$ cat src/rtl/tinybf_pkg.sv
// Shared types for the tape read-modify-write memory: FSM states and
// arithmetic mode encodings.
package tinybf_pkg;

  typedef enum logic [1:0] {
    S_CLEAR  = 2'd0,
    S_IDLE   = 2'd1,
    S_RMW_RD = 2'd2,
    S_RMW_WR = 2'd3
  } state_e;

  localparam int SAT_WRAP  = 0;
  localparam int SAT_CLAMP = 1;

endpackage

$ cat src/rtl/tape_cell_alu.sv
// Combinational cell update: unsigned cell plus two's-complement delta,
// either wrapping or clamped to the unsigned cell range.
module tape_cell_alu
  import tinybf_pkg::*;
#(
  parameter int CELL_W   = 8,
  parameter int SAT_MODE = SAT_WRAP
) (
  input  logic [CELL_W-1:0] cell_i,
  input  logic [CELL_W-1:0] delta_i,
  output logic [CELL_W-1:0] result_o
);

  // Two guard bits: the top one flags a negative sum, the next an overflow.
  logic [CELL_W+1:0] sum;

  assign sum = {2'b00, cell_i} + {{2{delta_i[CELL_W-1]}}, delta_i};

  generate
    if (SAT_MODE == SAT_CLAMP) begin : g_clamp
      always_comb begin
        if (sum[CELL_W+1]) begin
          result_o = '0;
        end else if (sum[CELL_W]) begin
          result_o = '1;
        end else begin
          result_o = sum[CELL_W-1:0];
        end
      end
    end else begin : g_wrap
      assign result_o = sum[CELL_W-1:0];
    end
  endgenerate

endmodule

$ cat src/rtl/tape_rmw_memory.sv
// Cell tape with a read port, a plain write port and a three-cycle
// read-modify-write engine; reset and clr_i sweep zeros through every cell.
module tape_rmw_memory
  import tinybf_pkg::*;
#(
  parameter int CELL_W   = 8,
  parameter int DEPTH    = 16,
  parameter int SAT_MODE = SAT_WRAP,
  localparam int AW      = $clog2(DEPTH)
) (
  input  logic              clk_i,
  input  logic              rst_i,
  input  logic              clr_i,
  output logic              busy_o,
  input  logic              ren_i,
  input  logic [AW-1:0]     raddr_i,
  output logic [CELL_W-1:0] rdata_o,
  output logic              rvalid_o,
  input  logic              wen_i,
  input  logic [AW-1:0]     waddr_i,
  input  logic [CELL_W-1:0] wdata_i,
  input  logic              op_valid_i,
  output logic              op_ready_o,
  input  logic [AW-1:0]     op_addr_i,
  input  logic [CELL_W-1:0] op_delta_i,
  output logic              op_done_o,
  output logic [CELL_W-1:0] op_result_o
);

  localparam logic [AW-1:0] CLR_LAST = AW'(DEPTH - 1);

  state_e            state_q;
  logic [AW-1:0]     clr_addr_q;
  logic [AW-1:0]     op_addr_q;
  logic [CELL_W-1:0] delta_q;
  logic [CELL_W-1:0] cell_q;
  logic [CELL_W-1:0] rdata_q;
  logic              rvalid_q;
  logic [CELL_W-1:0] result_q;
  logic              done_q;

  logic [CELL_W-1:0] mem_q [DEPTH];

  logic              in_idle;
  logic              op_accept;
  logic              rd_en;
  logic              mem_we;
  logic [AW-1:0]     mem_waddr;
  logic [CELL_W-1:0] mem_wdata;
  logic [CELL_W-1:0] rdata_d;
  logic [CELL_W-1:0] alu_result;

  tape_cell_alu #(
    .CELL_W  (CELL_W),
    .SAT_MODE(SAT_MODE)
  ) u_alu (
    .cell_i  (cell_q),
    .delta_i (delta_q),
    .result_o(alu_result)
  );

  assign in_idle    = (state_q == S_IDLE);
  assign busy_o     = (state_q == S_CLEAR);
  assign op_ready_o = in_idle && !clr_i && !wen_i;
  assign op_accept  = op_valid_i && op_ready_o;
  assign rd_en      = ren_i && ((in_idle && !clr_i) ||
                                (state_q == S_RMW_RD) || (state_q == S_RMW_WR));

  // Single write port shared by the clear sweep, plain writes and RMW commits.
  always_comb begin
    mem_we    = 1'b0;
    mem_waddr = '0;
    mem_wdata = '0;
    case (state_q)
      S_CLEAR: begin
        mem_we    = 1'b1;
        mem_waddr = clr_addr_q;
      end
      S_IDLE: begin
        mem_we    = wen_i && !clr_i;
        mem_waddr = waddr_i;
        mem_wdata = wdata_i;
      end
      S_RMW_WR: begin
        mem_we    = 1'b1;
        mem_waddr = op_addr_q;
        mem_wdata = alu_result;
      end
      default: ;
    endcase
    if (rst_i) begin
      mem_we = 1'b0;
    end
  end

  assign rdata_d = (mem_we && (mem_waddr == raddr_i)) ? mem_wdata : mem_q[raddr_i];

  always_ff @(posedge clk_i) begin
    if (mem_we) begin
      mem_q[mem_waddr] <= mem_wdata;
    end
  end

  always_ff @(posedge clk_i) begin
    if (rst_i) begin
      state_q    <= S_CLEAR;
      clr_addr_q <= '0;
      op_addr_q  <= '0;
      delta_q    <= '0;
      cell_q     <= '0;
      rdata_q    <= '0;
      rvalid_q   <= 1'b0;
      result_q   <= '0;
      done_q     <= 1'b0;
    end else begin
      done_q   <= 1'b0;
      rvalid_q <= rd_en;
      if (rd_en) begin
        rdata_q <= rdata_d;
      end
      case (state_q)
        S_CLEAR: begin
          clr_addr_q <= clr_addr_q + 1'b1;
          if (clr_addr_q == CLR_LAST) begin
            state_q <= S_IDLE;
          end
        end
        S_IDLE: begin
          if (clr_i) begin
            state_q    <= S_CLEAR;
            clr_addr_q <= '0;
          end else if (op_accept) begin
            op_addr_q <= op_addr_i;
            delta_q   <= op_delta_i;
            state_q   <= S_RMW_RD;
          end
        end
        S_RMW_RD: begin
          cell_q  <= mem_q[op_addr_q];
          state_q <= S_RMW_WR;
        end
        S_RMW_WR: begin
          result_q <= alu_result;
          done_q   <= 1'b1;
          state_q  <= S_IDLE;
        end
        default: state_q <= S_CLEAR;
      endcase
    end
  end

  assign rdata_o     = rdata_q;
  assign rvalid_o    = rvalid_q;
  assign op_done_o   = done_q;
  assign op_result_o = result_q;

endmodule
$ cat config.mk
export PLATFORM = asap7
export DESIGN_NAME = tape_rmw_memory
export DESIGN_NICKNAME = d
export VERILOG_FILES = /design/src/rtl/tinybf_pkg.sv /design/src/rtl/tape_cell_alu.sv /design/src/rtl/tape_rmw_memory.sv
export SDC_FILE = /design/constraint.sdc
export NUM_CORES = 1
export LEC_CHECK = 0
export BUFFER_PORTS_ARGS = -buffer_cell BUFx2_ASAP7_75t_R
export CORE_MARGIN = 1
export CORE_UTILIZATION = 60
export CORNER = TC
export DETAILED_ROUTE_END_ITERATION = 12
export PLACE_DENSITY = 0.9
export SYNTH_ARGS = -nofsm -noshare
export SYNTH_HDL_FRONTEND = slang
export SYNTH_SLANG_ARGS = --single-unit
export TNS_END_PERCENT = 100
$ cat constraint.sdc
# times in ps, capacitances in fF
create_clock -name clk_i -period 630 [get_ports clk_i]
set_input_delay 126 -clock clk_i [delete_from_list [all_inputs] [get_ports clk_i]]
set_output_delay 126 -clock clk_i [all_outputs]
set_load 1 [all_outputs]
# == Word-level counts from Yosys, hierarchy flattened ==
# Memory sizes are Yosys's and may differ from the RTL's. A register that Yosys moved wholly into a read port is not among the register bits.
# Cells that the tools add are included.
# totals
reg_bits,28
mem_bits_rw,128
elab_cells,46
memories,1
# mem_list
memory,words,word_bits,rd,rd_ports_with_merged_regs,write_ports,line,source
mem_q,16,8,2,2,1,tape_rmw_memory.sv:42,logic [CELL_W-1:0] mem_q [DEPTH];
# classes
n_addsub,2
n_eq_ne,7
muxes,13
bitwise,1
n_reduce_logical,15
# op_table
operator,count
one-hot mux 8 bit (2 select lines),1
one-hot mux 4 bit (3 select lines),1
adder 8 bit,1
one-hot mux 2 bit (4 select lines),1
one-hot mux 4 bit (2 select lines),1
2-to-1 mux 2 bit,3
logical AND 1 bit,5
adder 4 x 1 -> 4 bit (second input constant),1
equality test 2 bit (second input constant),2
equality test 4 bit (second input constant),1
2-to-1 mux 1 bit,4
2-to-1 mux 4 bit,1
AND reduction 2 bit,2
inequality test 3 x 2 -> 1 bit (second input constant),1
AND reduction 3 bit,1
equality test 2 x 1 -> 1 bit (second input constant),1
zero test 1 bit,2
zero test 2 bit,1
logical OR 1 bit,2
inequality test 2 x 1 -> 1 bit (second input constant),1
inequality test 2 bit (second input constant),1
one-hot mux 1 bit (2 select lines),1
nonzero test 2 bit,1
OR reduction 2 bit,1
NOT 1 bit,1

# == Longest topological paths before layout ==
# logic_depth
ltp_word,7
depth_mapped,10

# == Hierarchy ==
# From an unflattened synthesis, not the netlist that was laid out.
# unflattened
hier_cells,1267
area_unflattened_um2,149.226
# modules_own_cells
module,n_inst,cells_per_inst,area_each_um2,seq_area_each_um2
tape_rmw_memory,1,1224,144.080,50.155
tape_cell_alu,1,43,5.147,0.000

# == Least setup slack after synthesis ==
# No wires, ideal clock.
# synth_path
kind,input port to flip-flop
from,input raddr_i[0]
to,"register rdata_q[6], in the netlist rdata_o[6], read port of mem_q"
setup_ps,6.3
t_arrival_ps,350.6
required_ps,623.7
setup_slack_ps,273.1
path_stages,8
path_buffers,3
cell_sequence,BUFx2 -> BUFx3 -> BUFx2 -> OA211x2 -> OR3x1 -> AO21x1 -> AO32x1 -> AO32x1
# synth_lines
item,line,source
from (decl),tape_rmw_memory.sv:16,"input logic [AW-1:0] raddr_i,"
to (decl),tape_rmw_memory.sv:37,logic [CELL_W-1:0] rdata_q;

==> results.json <==
{
  "outcome": "completed",
  "hold_viol": 0,
  "fin_area_um2": 155,
  "intPower_mw": 0.577,
  "maxSlewHeadroom": 0.0598,
  "synth_flop_cell": "DFFHQNx1",
  "grt_max_degree": 99,
  "min_from": "mem_q[12][0]",
  "clk-insertion-delay-late_ps": 89,
  "fin_hold_ws_ps": 58.1,
  "end_kind": "flip-flop",
  "p_comb_frac": 0.133,
  "finalNetCount": 1276,
  "post-route-util": 0.642,
  "setup_viol_count_final": 0,
  "dieArea_um2": 315,
  "rows": 57,
  "r2r_slack_ps": 149,
  "fill_cells": 1163,
  "drt_iter0_markers": 390,
  "h-tree-depth": 4,
  "wl_m2_um": 1120,
  "startpoint_type": "flip-flop",
  "ir_drop_v": 0.00239,
  "grt_pass1_vias": 9797,
  "syn-instance-count": 1258,
  "dr_wl_m3_um": 1650,
  "cellPowerDensity_nw_per_um2": 5020,
  "crit_arrival_ps": 557,
  "r2r-end": "cell_q[5]",
  "slew_violations": 0,
  "ys_seq_elements": 172,
  "grt_overflow": 0,
  "holdPathEnd": "mem_q[12][0]",
  "n_antenna_cell": 0,
  "rsz0062_at_grt": "no",
  "die_h_um": 17.7,
  "synth_area_um2": 149,
  "syn_avg_cell_area_um2": 0.118,
  "clk_pin_slew_ps": 18,
  "maxCapViolCount": 0,
  "critical_path_class": "flip-flop to flip-flop",
  "cts.sinks": 172,
  "io_buffer_count": 53,
  "fin_tns_setup_ps": 0,
  "vias": 11308,
  "hold_depth": 1,
  "cts_tree": "built",
  "multi_input_area_um2": 84.1,
  "synth_nets": 1293,
  "yosysUniqueCellTypes": 42,
  "m4_length_um": 497,
  "finClkSkew_ps": 8.39,
  "r2r_cells": 6,
  "postCtsHoldBufs": 0,
  "r2r-start": "op_addr_q[1]",
  "die_x_um": 17.7,
  "fp.coreArea_um2": 241,
  "cts_resized": 0,
  "wl_um": 3350,
  "hp-class": "flip-flop to flip-flop",
  "wire_per_inst_um": 2.45,
  "async_flop_share": 0,
  "viasPerCell": 8.27,
  "worstPathMaxFanout": 98,
  "ys_warn_count": 1,
  "hpwl_um": 2320,
  "cts-root-buf": "BUFx4",
  "register_area_um2": 50.2,
  "power_switching_share": 0.257,
  "fmax_mhz": 2080,
  "drt_first_pass_iters": 4,
  "p_leak_nw": 144,
  "grt_pass1_wl_um": 5130,
  "cp.required_ps": 706,
  "drc": 0,
  "finalCriticalPeriod_ps": 481,
  "cts_inserted_buffers": 17,
  "post-cts-setup-buffers": 0,
  "drive_gt1_frac": 0.293,
  "p_switching_mw": 0.200,
  "clkPwrFrac": 0.393,
  "synthToLayoutAreaGrowth_pct": 4.20,
  "grt_usage": 0.125,
  "final_cell_mix": "191 x NAND2x1, 171 x DFFHQNx1, 157 x OA211x2",
  "initial_utilization": 0.617,
  "gp_congestion": 0.688,
  "mostFrequentLayoutCell": "NAND2x1",
  "period_share": 0.763,
  "yosysSeqAreaShare": 0.338,
  "ant_nets": 0,
  "seqPwrFrac": 0.474,
  "post_dp_cell_area_um2": 149,
  "clk_path_buf_depth": 2,
  "tightest_slew_ps": 301,
  "pin_count": 54
}
[metrics by stage]
step           power, mW  instances  setup slack (ps)
2_1_floorplan      0.468       1258               273
3_3_place_gp       0.479       1336               184
3_5_place_dp       0.480       1336               176
4_1_cts            0.775       1368               182
5_1_grt            0.790       1368               156
6_report           0.777       1368               149
[cell families after synthesis]
logic type / Yosys count / synth area share
adder cells (fa/ha/maj): 4 / 0.00402
AND/OR/NAND/NOR: 459 / 0.276
XOR/XNOR: 16 / 0.0177
flip-flops: 172 / 0.338
AO/OA/AOI/OAI: 364 / 0.268
buffers and inverters: 243 / 0.0967
[critical path: stages (launching register included)]
cell	delay, ps
DFFHQNx3	113
BUFx6f	54
OA211x2	84
OR3x1	35
AND3x1	22
OR3x1	31
OA211x2	37
[metal layers]
metal,track usage,part of all wire
M3,0.255,0.49
M5,0.0218,0.021
M2,0.295,0.33
M6,0,0.00030
M7,0.00410,0.0033
M4,0.0340,0.15
[sequential cells by signal, indices dropped and copies added, names as in the netlist]
| signal | cells |
|---|---|
| op_done_o | 1 |
| mem_q | 128 |
| state_q | 2 |
| op_result_o | 8 |
| delta_q | 8 |
| rdata_o | 8 |
| op_addr_q | 4 |
| clr_addr_q | 4 |
| cell_q | 8 |
| rvalid_o | 1 |
[Yosys cell counts (4+ instances only)]
| cell type | count | area share |
|---|---|---|
| NOR2x1 | 52 | 0.031 |
| BUFx3 | 14 | 0.0082 |
| DFFHQNx1 | 172 | 0.34 |
| AO32x1 | 16 | 0.013 |
| AND2x2 | 21 | 0.012 |
| BUFx2 | 75 | 0.037 |
| OA21x2 | 33 | 0.023 |
| BUFx6f | 6 | 0.0059 |
| AO21x2 | 9 | 0.0062 |
| AO21x1 | 111 | 0.065 |
| NAND2x1 | 191 | 0.11 |
| NOR2x2 | 8 | 0.0079 |
| OAI21x1 | 19 | 0.015 |
| BUFx4f | 4 | 0.0031 |
| OA211x2 | 157 | 0.12 |
| XNOR2x2 | 8 | 0.0086 |
| INVx1 | 142 | 0.042 |
| AND3x1 | 75 | 0.044 |
| OR3x1 | 90 | 0.053 |
| OR2x2 | 11 | 0.0065 |
| XOR2x2 | 4 | 0.0043 |
| XNOR2x1 | 4 | 0.0047 |
[how the worst max path moves through the flow]
stage / from / end / slack, ps / depth (start not counted)
after global routing: op_addr_q[1] / cell_q[5] / 156 / 6
after detailed placement: raddr_i[2] / rdata_o[3] / 176 / 7
final: op_addr_q[1] / cell_q[5] / 149 / 6
after floorplan: raddr_i[0] / rdata_o[6] / 273 / 8
after CTS: state_q[0] / mem_q[6][2] / 182 / 8
after global placement: raddr_i[2] / rdata_o[2] / 184 / 7
[final cells by class]
cell class / count / area share
Inverter: 144 / 0.0409
Sequential cell: 172 / 0.324
Tap cell: 114 / 0.0215
Clock inverter: 7 / 0.00603
Timing Repair Buffer: 63 / 0.0315
Clock buffer: 25 / 0.0331
Multi-Input combinational cell: 843 / 0.543
[power groups by stage]
stage	Combinational [mW]	Sequential (mW)	Clock, mW
after floorplan	0.0914	0.377	0
after global placement	0.100	0.379	0
after detailed placement	0.102	0.379	0
after CTS	0.102	0.368	0.304
after global routing	0.107	0.369	0.313
final	0.103	0.368	0.306
Power figures use the tool's default switching activity.
